### config.mk
export PLATFORM = ihp-sg13g2
export DESIGN_NAME = rs_encoder
export DESIGN_NICKNAME = d
export VERILOG_FILES = /design/src/rtl/rs_encoder.sv
export SDC_FILE = /design/constraint.sdc
export NUM_CORES = 1
export LEC_CHECK = 0
export BUFFER_PORTS_ARGS = -buffer_cell sg13g2_buf_2
export CORE_ASPECT_RATIO = 1.2
export CORE_MARGIN = 25
export CORE_UTILIZATION = 60
export CTS_BUF_LIST = sg13g2_buf_8 sg13g2_buf_16
export DETAILED_ROUTE_END_ITERATION = 7
export MAX_ROUTING_LAYER = Metal4
export PLACE_DENSITY_LB_ADDON = 0.15
export SLEW_MARGIN = 20
export SYNTH_ARGS = -nofsm -noshare
export SYNTH_HDL_FRONTEND = slang
export SYNTH_SLANG_ARGS = --single-unit
### constraint.sdc
create_clock -name i_clk -period 2.7 [get_ports i_clk]
set_input_delay 0.405 -clock i_clk [delete_from_list [all_inputs] [get_ports i_clk]]
set_output_delay 0.405 -clock i_clk [all_outputs]
set_load 0.005 [all_outputs]
### src/rtl/rs_encoder.sv
// Systematic RS(K+NPAR,K) encoder over GF(256), poly 0x11D.
// Message symbols pass through; NPAR parity symbols follow from an LFSR.
module rs_encoder #(
  parameter int K    = 24,
  parameter int NPAR = 4
) (
  input  logic       i_clk,
  input  logic       i_rst,
  input  logic       i_valid,
  input  logic [7:0] i_data,
  output logic       o_in_ready,
  output logic       o_valid,
  output logic [7:0] o_data,
  output logic       o_last,
  input  logic       i_ready
);

  localparam int CMAX = (K > NPAR) ? K : NPAR;
  localparam int CW   = $clog2(CMAX + 1);

  localparam logic [CW-1:0] K_LAST = CW'(K - 1);
  localparam logic [CW-1:0] P_LAST = CW'(NPAR - 1);

  function automatic logic [7:0] gf_mul(
    input logic [7:0] a,
    input logic [7:0] b
  );
    logic [7:0] p;
    logic [7:0] x;
    p = '0;
    x = a;
    for (int i = 0; i < 8; i++) begin
      if (b[i]) p ^= x;
      x = {x[6:0], 1'b0} ^ (x[7] ? 8'h1d : 8'h00);
    end
    return p;
  endfunction

  // g[j] is the x^j coefficient of prod(x + alpha^i)
  function automatic logic [NPAR:0][7:0] gen_poly();
    logic [NPAR:0][7:0] g;
    logic [7:0]         root;
    g    = '0;
    g[0] = 8'h01;
    root = 8'h01;
    for (int i = 0; i < NPAR; i++) begin
      for (int j = NPAR; j > 0; j--)
        g[j] = g[j-1] ^ gf_mul(g[j], root);
      g[0] = gf_mul(g[0], root);
      root = gf_mul(root, 8'h02);
    end
    return g;
  endfunction

  localparam logic [NPAR:0][7:0] G = gen_poly();

  typedef enum logic {
    MSG,
    PAR
  } state_t;

  state_t               state_q, state_d;
  logic [CW-1:0]        cnt_q, cnt_d;
  logic [NPAR-1:0][7:0] r_q, r_d;
  logic [7:0]           data_q, data_d;
  logic                 valid_q, valid_d;
  logic                 last_q, last_d;
  logic                 fr;
  logic [7:0]           fb;

  assign fr         = !valid_q || i_ready;
  assign o_in_ready = (state_q == MSG) && fr;
  assign o_valid    = valid_q;
  assign o_data     = data_q;
  assign o_last     = last_q;

  always_comb begin
    state_d = state_q;
    cnt_d   = cnt_q;
    r_d     = r_q;
    data_d  = data_q;
    valid_d = valid_q;
    last_d  = last_q;
    fb      = i_data ^ r_q[NPAR-1];
    if (fr) begin
      valid_d = 1'b0;
      last_d  = 1'b0;
    end
    unique case (state_q)
      MSG: begin
        if (i_valid && fr) begin
          data_d  = i_data;
          valid_d = 1'b1;
          r_d[0]  = gf_mul(fb, G[0]);
          for (int j = 1; j < NPAR; j++)
            r_d[j] = r_q[j-1] ^ gf_mul(fb, G[j]);
          if (cnt_q == K_LAST) begin
            cnt_d   = '0;
            state_d = PAR;
          end else begin
            cnt_d = cnt_q + 1'b1;
          end
        end
      end
      PAR: begin
        if (fr) begin
          data_d  = r_q[NPAR-1];
          valid_d = 1'b1;
          r_d[0]  = 8'h00;
          for (int j = 1; j < NPAR; j++)
            r_d[j] = r_q[j-1];
          if (cnt_q == P_LAST) begin
            last_d  = 1'b1;
            cnt_d   = '0;
            state_d = MSG;
          end else begin
            cnt_d = cnt_q + 1'b1;
          end
        end
      end
      default: state_d = MSG;
    endcase
  end

  always_ff @(posedge i_clk) begin
    if (i_rst) begin
      state_q <= MSG;
      cnt_q   <= '0;
      r_q     <= '0;
      data_q  <= 8'h00;
      valid_q <= 1'b0;
      last_q  <= 1'b0;
    end else begin
      state_q <= state_d;
      cnt_q   <= cnt_d;
      r_q     <= r_d;
      data_q  <= data_d;
      valid_q <= valid_d;
      last_q  <= last_d;
    end
  end

endmodule

==> run_results.csv, run 1 <==
group,metric,value,unit
clock_tree,cts_buffer_depth,2,
grt,antenna_found_initial,0,
worst_setup_path,worstPathRequired,2.75,ns
sta,maxSlewHeadroom,0.778,
synthesis,synth-xor-area-share,0.152,
die,io_pins,23,
die,initial_core_util,0.618,
layout,drive_gt1_frac,0.0734,
grt,grt_max_degree,9,
clock_tree,cts_buffers,9,
synthesis,syn_avg_cell_area,15.3,µm²
run_status,status,"complete, no violations",
routing,wl,10.2,mm
sta,period_share,0.740,
synthesis,netlist_instances,382,
clock_tree,postCtsSetupRepairBufs,0,
layout,syn2layout_area_growth,12.9,%
routing,wl_per_cell,22.0,µm
sta,setup_viol_count_final,0,
clock_tree,htree_levels,3,
min_path,hp-class,"reg2reg",
clock_tree,hold_buffers,0,
die,tapCellCount,0,
worst_setup_path,crit_path_start_kind,"input pin",
grt,grt_usage,0.0940,
grt,grt_pass1_wl,16.7,mm
synthesis,yosys_warnings,1,
die,die_area,0.0221,mm²
die,num_rows,28,
pwr,p_per_area,489,mW/mm²
grt,overflow,0,
clock_tree,cts_resized,0,
grt,grt_pass1_vias,2693,
routing,ant_nets,0,
placement,dp_cells,454,
sta,tns,0,ns
layout,fin_cells,463,
sta,drv_fanout,0,
synthesis,synth-simple-area-share,0.276,
worst_setup_path,timing.rr.end,"r_q[18]",
layout,finalNetCount,477,
routing,vias_per_cell,5.87,
sta,rsz0062_at_grt,"false",
placement,port-buffer-count,22,
sta,tightestPinTransition,0.556,ns
sta,period_needed,2.00,ns
sta,drv_slew,0,
die,core_area,0.00945,mm²
clock_tree,clk_latency,0.17,ns
routing,drc_errors,0,
sta,fin_skew,0.00200,ns
synthesis,ys.flop_type,"dfrbpq_1",
worst_setup_path,worstPathArrival,2.05,ns
placement,dp_worst_setup_slack,0.529,ns
worst_setup_path,rr_worst_depth,5,
clock_tree,ctsRootBufferMaster,"buf_8",
layout,nFillCells,494,
worst_setup_path,cp-end-kind,"register",
min_path,min-delay-start,"o_last",
clock_tree,cts_sinks,48,
min_path,hold_depth,2,
routing,drt-initial-drc-count,166,
worst_setup_path,r2r_slack,0.77,ns
sta,fin_ws,0.701,ns
pwr,peakVddDrop,5.46,mV
placement,place_congestion,0.607,
clock_tree,clk_pin_slew,0.03,ns
min_path,worstHoldEndpoint,"o_last",
worst_setup_path,rr_startpoint,"r_q[30]",
routing,vias,2717,
clock_tree,cts_tree,"done",
sta,timing.fmax,500,MHz
synthesis,syn-cell-area,0.00584,mm²
job,drv_cap,0,
synthesis,ys_ff_latch,48,
worst_setup_path,path_class,"in2reg",
synthesis,ys_seq_area_frac,0.403,
layout,antenna_cells,0,
sta,hold_viol_final,0,
layout,fin_util,0.697,
placement,hpwlAfterDp,7.87,mm
pwr,p_leak,205,nW
synthesis,synth_comb_area_leader,"simple AND/OR/NAND/NOR gates",
routing,dr.pass1.iters,4,
worst_setup_path,cp_max_fo,8,
die,fp.dieW,140,µm
synthesis,synth_compound_area_frac,0.0715,
die,die_y,158,µm
synthesis,synthMuxAreaShare,0.0435,
synthesis,synthDistinctLibCells,29,
==> critical path, stage by stage <==
cell	delay [ns]
buf_2	0.07
xnor2_1	0.42
xnor2_1	0.44
buf_1	0.23
mux2_1	0.20
nor4_1	0.18
nor4_1	0.09
==> cell type report <==
cell class | count | area (µm²) | area share
clock buffer | 9 | 212 | 0.0322
inverter | 10 | 54.4 | 0.00826
tie | 48 | 348 | 0.0529
multi-input combinational | 291 | 3170 | 0.481
timing repair buffer | 57 | 454 | 0.0689
sequential | 48 | 2350 | 0.357
==> sequential cells by signal, summed over array words and instances, names as in the netlist <==
register	count
o_valid	1
cnt_q	5
o_data	8
state_q	1
o_last	1
r_q	32
==> logic make-up (layout without fill, tap and decap cells) <==
| family | count (synthesis) | count (layout) |
|---|---|---|
| XOR/XNOR | 61 | 61 |
| multiplexers | 14 | 14 |
| buffers and inverters | 42 | 76 |
| other | 1 | 48 |
| AO/OA/AOI/OAI | 44 | 44 |
| flip-flops | 48 | 48 |
| AND/OR/NAND/NOR | 172 | 172 |
==> cells in the final DEF (no fill, tap or decap), drive strengths merged, types with 8 or more instances in the layout <==
cell type  instances
buf               66
nor2              57
dfrbpq            48
tiehi             48
xnor2             45
nor3              30
a21oi             24
nor4              18
xor2              16
mux2              14
nand2b            12
nand2             12
nand3             11
o21ai             11
inv               10
and4               9
a22oi              8
==> layer usage <==
metal	wire length [µm]	vias to the layer above	GRT usage
Metal3	4160	64	0.0927
Metal1	-	1454	-
Metal4	438	0	0.000432
Metal5	0	-	-
Metal2	5580	1199	0.189
==> cell usage after synthesis, types with 10 or more instances <==
cell       n  share of area
inv_1     10         0.0093
nor2_1    57          0.071
nor4_1    15          0.028
nand2_1   12          0.015
buf_1     28          0.035
o21ai_1   11          0.017
nor3_1    30          0.047
xor2_1    16          0.040
xnor2_1   45           0.11
nand2b_1  12          0.019
mux2_1    14          0.044
nand3_1   11          0.017
dfrbpq_1  48           0.40
a21oi_1   24          0.037
==> stage by stage <==
stage / area (µm²) / hold slack [ns] / power [mW]
2_1_floorplan: 6180 / 0.291 / 2.49
3_3_place_gp: 6370 / 0.300 / 2.77
3_5_place_dp: 6370 / 0.302 / 2.79
4_1_cts: 6590 / 0.311 / 3.23
5_1_grt: 6590 / 0.327 / 3.43
6_report: 6590 / 0.309 / 3.22
==> report_power, final <==
| part | switching [mW] | internal [mW] | total [mW] |
|---|---|---|---|
| Sequential | 0.0797 | 1.21 | 1.29 |
| Combinational | 0.859 | 0.662 | 1.52 |
| Clock | 0.168 | 0.245 | 0.413 |
==> worst max-delay path by stage <==
stage / startpoint / endpoint / slack [ns] / cells past startpoint
after floorplan: i_data[2] / r_q[13] / 1.06 / 6
after global placement: i_data[6] / r_q[18] / 0.59 / 6
after detailed placement: i_data[3] / r_q[30] / 0.53 / 6
after CTS: i_data[3] / r_q[29] / 0.69 / 7
after global routing: i_data[3] / r_q[30] / 0.55 / 6
final: i_data[3] / r_q[29] / 0.70 / 7
Note: power is estimated with default switching activity, not from simulation.
==> inputs of run 2 (changes only) <==
--- a/config.mk
+++ b/config.mk
@@ -5,6 +5,7 @@
 export SDC_FILE = /design/constraint.sdc
 export NUM_CORES = 1
 export LEC_CHECK = 0
+export ABC_AREA = 1
 export BUFFER_PORTS_ARGS = -buffer_cell sg13g2_buf_2
 export CORE_ASPECT_RATIO = 1.2
 export CORE_MARGIN = 25
==> constraint.sdc (replaced) <==
create_clock -name i_clk -period 1.91 [get_ports i_clk]
set_input_delay 0.2865 -clock i_clk [delete_from_list [all_inputs] [get_ports i_clk]]
set_output_delay 0.2865 -clock i_clk [all_outputs]
set_load 0.005 [all_outputs]
==> run 2 against run 1 <==
Compared with the run above: critical path depth up 3; cell count up 1.3%; non-clock buffer count up 3; critical path type is now reg2reg; count of clock-buffer cells in the layout unchanged; setup slack worse by 0.51 ns; global-route usage down 0.30 points.
==> run_results.csv, run 2 <==
group,metric,value,unit
sta,fin_skew,0.00306,ns
worst_setup_path,cp_max_fo,5,
grt,grt_pass1_vias,2688,
synthesis,ys_seq_area_frac,0.431,
die,num_rows,27,
sta,tightestPinTransition,0.490,ns
synthesis,syn_avg_cell_area,14.7,µm²
synthesis,synthTopCellsByArea,"dfrbpq_1 43%, xnor2_1 12%, a21oi_1 9.5%",
grt,overflow,0,
clock_tree,cts_sinks,48,
sta,rsz0062_at_grt,"false",
worst_setup_path,worstPathArrival,1.77,ns
min_path,hp-class,"in2reg",
synthesis,yosysMostFrequentCell,"nand2_1",
layout,final-seq-area,0.00235,mm²
clock_tree,ctsRootBufferMaster,"buf_8",
sta,drv_fanout,0,
layout,top_register,"r_q",
layout,largest_reg_flops,32,
sta,maxSlewHeadroom,0.805,
routing,vias_per_cell,5.66,
job,drv_cap,0,
sta,period_share,0.902,
grt,antenna_found_initial,0,
die,fp.dieW,137,µm
layout,layout_commonest_cell,"nand2_1",
layout,multi_input_area,0.00286,mm²
die,core_area,0.00882,mm²
synthesis,synthDistinctLibCells,22,
die,tapCellCount,0,
synthesis,synth.top_cell.area_share,0.431,
worst_setup_path,cp-end-kind,"register",
layout,antenna_cells,0,
grt,grt_pass1_wl,16.1,mm
placement,place_congestion,0.606,
clock_tree,hold_buffers,0,
clock_tree,htree_levels,3,
worst_setup_path,cp_cell_sequence,"xor2_1 -> nand2_1 -> nand2_1 -> xnor2_1 -> xnor2_1 -> xnor2_1 -> nand2_1 -> nand2_1 -> xor2_1 -> a21oi_1",
routing,vias,2654,
worst_setup_path,worstPathRequired,1.96,ns
sta,setup_viol_count_final,0,
placement,hpwlAfterDp,7.80,mm
clock_tree,cts_buffers,9,
die,initial_core_util,0.618,
sta,drv_slew,0,
synthesis,netlist_instances,370,
layout,syn2layout_area_growth,16.3,%
clock_tree,cts_tree,"done",
synthesis,synth_common_cells,"68 x nand2_1, 57 x a21oi_1, 48 x dfrbpq_1",
die,die_area,0.0212,mm²
sta,tns,0,ns
routing,wl,9.86,mm
worst_setup_path,timing.critical_path.mode_cell,"nand2_1",
grt,grt_usage,0.0910,
routing,wl_per_cell,21.0,µm
worst_setup_path,path_class,"reg2reg",
synthesis,syn-cell-area,0.00545,mm²
layout,nFillCells,435,
routing,drt-initial-drc-count,194,
sta,hold_viol_final,0,
layout,drive_gt1_frac,0.0704,
clock_tree,clk_pin_slew,0.03,ns
clock_tree,cts_buffer_depth,2,
layout,mostFrequentLayoutCells,"68 x nand2_1, 57 x a21oi_1, 48 x dfrbpq_1, 48 x tiehi, 44 x xnor2_1",
worst_setup_path,crit_path_max_incr_delay,0.25,ns
die,die_y,154,µm
worst_setup_path,crit_path_start_kind,"register",
layout,finalNetCount,483,
synthesis,yosys.area.top_type,"dfrbpq_1",
clock_tree,clk_latency,0.17,ns
grt,grt_max_degree,9,
synthesis,yosys_warnings,1,
synthesis,ys.flop_type,"dfrbpq_1",
sta,period_needed,1.72,ns
die,io_pins,23,
routing,dr.pass1.iters,4,
routing,drc_errors,0,
worst_setup_path,worst_path_max_delay_cell,"xnor2_1",
sta,timing.fmax,580,MHz
run_status,status,"complete, no violations",
routing,ant_nets,0,
placement,port-buffer-count,22,
synthesis,ys_ff_latch,48,
-- run 2: metrics by stage --
step,area [µm²],utilization,setup WS [ns],cells,hold slack [ns]
after CTS,6320,0.716,0.138,466,0.260
after global routing,6340,0.719,0.0167,469,0.258
after detailed placement,6110,0.692,0.0376,457,0.304
final,6340,0.719,0.187,469,0.272
after global placement,6110,0.692,0.133,457,0.296
after floorplan,5790,-,0.243,417,0.285
-- run 2: final timing paths --
| check | from | end | slack, ns | cells after the start |
|---|---|---|---|---|
| worst min-delay path | i_rst | r_q[0] | 0.27 | 2 |
| worst max-delay path | r_q[31] | r_q[13] | 0.19 | 10 |
| worst min register to register | cnt_q[1] | cnt_q[1] | 0.31 | 2 |
| worst max register to register | r_q[31] | r_q[13] | 0.19 | 10 |
-- run 2: critical path, delay by kind of cell (launching register included) --
kind	cells	cell delay, ns
AO/OA/AOI/OAI	1	0.08
XOR/XNOR	5	0.97
flip-flops	1	0.23
AND/OR/NAND/NOR	4	0.36
-- run 2: layout make-up --
type	instances	share of cell area
tie	48	0.0549
inverter	16	0.0137
clock buffer	9	0.0335
sequential	48	0.371
timing repair buffer	60	0.0753
multi-input combinational	288	0.452
-- run 2: repair_timing --
action | 4_1_cts | 5_1_grt
endpoints found under the setup margin | 0 | 5
hold endpoints to repair | 0 | 0
setup buffers | 0 | 3
gates resized for setup | 0 | 0
-- run 2: cells by family (layout without fill, tap and decap cells) --
group,after synthesis,after routing,synth area share
XOR/XNOR,69,69,0.184
AND/OR/NAND/NOR,118,118,0.169
AO/OA/AOI/OAI,100,100,0.169
flip-flops,48,48,0.431
other,1,48,0.00133
multiplexers,1,1,0.00333
buffers and inverters,33,85,0.0419
-- run 2: routing by layer --
layer / vias to the layer above / track usage / wire length [µm]
Metal1: 1413 / - / -
Metal2: 1164 / 0.182 / 5250
Metal3: 77 / 0.0911 / 3990
Metal4: 0 / 0 / 616
Metal5: - / - / 0
Power of run 2 is left out: the tool's default activity adds up to more than one toggle a clock period on the data nets, which glitch-free logic cannot reach.
==> inputs of run 3 (changes only) <==
--- a/config.mk
+++ b/config.mk
@@ -5,7 +5,6 @@
 export SDC_FILE = /design/constraint.sdc
 export NUM_CORES = 1
 export LEC_CHECK = 0
-export ABC_AREA = 1
 export BUFFER_PORTS_ARGS = -buffer_cell sg13g2_buf_2
 export CORE_ASPECT_RATIO = 1.2
 export CORE_MARGIN = 25
==> run 3 against run 2 <==
Compared with the run above: cell count up 2.1%; count of clock-buffer cells in the layout stayed put; wire length increased by 7.6%; core utilization decreased by 0.77 points; non-clock buffer count up 13; via count increased by 6.1%; setup slack better by 0.045 ns; global-route usage up 0.56 points; final area grew 6.0%; largest cell class unchanged; highest routed layer unchanged.
==> run_results.csv, run 3 (same netlist as run 1, synthesis figures left out) <==
group,metric,value,unit
run_status,status,"complete, no violations",
worst_setup_path,timing.critical_path.mode_cell,"xnor2_1",
routing,metal4WireLength,288,µm
clock_tree,cts_sinks,48,
sta,drv_fanout,0,
placement,dp_cells,470,
clock_tree,cts_resized,0,
worst_setup_path,worst_path_max_delay_cell,"xnor2_1",
min_path,hp-class,"in2reg",
sta,fin_skew,0.00359,ns
sta,tns,0,ns
layout,syn2layout_area_growth,15.2,%
grt,grt_pass1_wl,17.4,mm
layout,mostFrequentLayoutCells,"57 x nor2_1, 48 x dfrbpq_1, 48 x tiehi, 48 x buf_1, 45 x xnor2_1",
grt,grt_pass1_vias,2835,
worst_setup_path,cp_cell_sequence,"xnor2_1 -> xnor2_1 -> xnor2_1 -> xnor2_1 -> a21oi_1 -> nor4_1",
die,io_pins,23,
worst_setup_path,path_class,"reg2reg",
sta,tightestPinTransition,0.422,ns
min_path,min-delay-start,"i_rst",
die,num_rows,28,
routing,drc_errors,0,
sta,setup_viol_count_final,0,
routing,metal2_length,6.15,mm
placement,port-buffer-count,22,
worst_setup_path,cp-end-kind,"register",
die,die_y,158,µm
layout,finalNetCount,493,
placement,place_congestion,0.603,
pwr,p_per_area,688,mW/mm²
worst_setup_path,crit_path_max_incr_delay,0.36,ns
routing,vias,2817,
job,drv_cap,0,
routing,dr.pass1.iters,4,
layout,antenna_cells,0,
clock_tree,postCtsSetupRepairBufs,0,
sta,period_needed,1.68,ns
clock_tree,clk_latency,0.18,ns
clock_tree,cts_buffer_depth,2,
worst_setup_path,rr_startpoint,"r_q[29]",
clock_tree,hold_buffers,0,
clock_tree,cts_buffers,9,
routing,route.metal3.wl,4.18,mm
sta,rsz0062_at_grt,"false",
worst_setup_path,crit_buf_inv,0,
worst_setup_path,crit_path_start_kind,"register",
layout,fin_cells,479,
placement,hpwlAfterDp,8.50,mm
layout,nFillCells,467,
worst_setup_path,worstPathRequired,1.94,ns
sta,drv_slew,0,
pwr,peakVddDrop,5.52,mV
die,die_area,0.0221,mm²
die,fp.dieW,140,µm
die,initial_core_util,0.618,
pwr,p_leak,201,nW
grt,grt_max_degree,9,
clock_tree,clk_pin_slew,0.03,ns
worst_setup_path,worstPathArrival,1.71,ns
routing,vias_per_cell,5.88,
layout,largest_reg_flops,32,
routing,ant_nets,0,
sta,period_share,0.879,
layout,drive_gt1_frac,0.0772,
worst_setup_path,cp_top_family,"XOR/XNOR gates",
sta,hold_viol_final,0,
grt,overflow,0,
routing,drt-initial-drc-count,156,
die,tapCellCount,0,
sta,timing.fmax,596,MHz
worst_setup_path,cp_max_fo,7,
layout,multi_input_area,0.00317,mm²
grt,grt_usage,0.0967,
clock_tree,htree_levels,3,
layout,final-seq-area,0.00235,mm²
sta,maxSlewHeadroom,0.832,
clock_tree,cts_tree,"done",
routing,wl,10.6,mm
routing,wl_per_cell,22.2,µm
die,core_area,0.00945,mm²
clock_tree,ctsRootBufferMaster,"buf_8",
layout,layout_commonest_cell,"nor2_1",
worst_setup_path,crit_start,"r_q[29]",
grt,antenna_found_initial,0,
layout,top_register,"r_q",
-- run 3: per-layer routing --
layer	part of all wire	GRT usage
Metal5	0	-
Metal4	0.027	0
Metal3	0.39	0.0957
Metal2	0.58	0.195
-- run 3: area by class of cell --
class | count | area share
Sequential cell | 48 | 0.350
Timing Repair Buffer | 73 | 0.0877
Clock buffer | 9 | 0.0316
Multi-Input combinational cell | 291 | 0.471
Tie cell | 48 | 0.0518
Inverter | 10 | 0.00810
-- run 3: worst paths after layout --
check | endpoint | slack [ns] | depth (start not counted)
worst max-delay path | r_q[9] | 0.23 | 6
worst min-delay path | r_q[3] | 0.28 | 2
worst max register to register | r_q[9] | 0.23 | 6
worst min register to register | o_data[2] | 0.31 | 2
-- run 3: power by group --
group          total (mW)  internal, mW  switching [mW]
Sequential           1.83          1.71           0.116
Clock               0.591         0.346           0.245
Combinational        2.21         0.986            1.22
-- run 3: metrics by stage --
stage | cell area [µm²] | hold WS (ns) | utilization | power [mW] | worst slack [ns]
detailed placement | 6510 | 0.304 | 0.689 | 4.00 | 0.157
floorplan | 6180 | 0.291 | - | 3.52 | 0.393
global placement | 6510 | 0.300 | 0.689 | 3.95 | 0.239
CTS | 6720 | 0.266 | 0.711 | 4.61 | 0.260
global route | 6720 | 0.271 | 0.711 | 4.92 | 0.111
finish | 6720 | 0.275 | 0.711 | 4.62 | 0.232
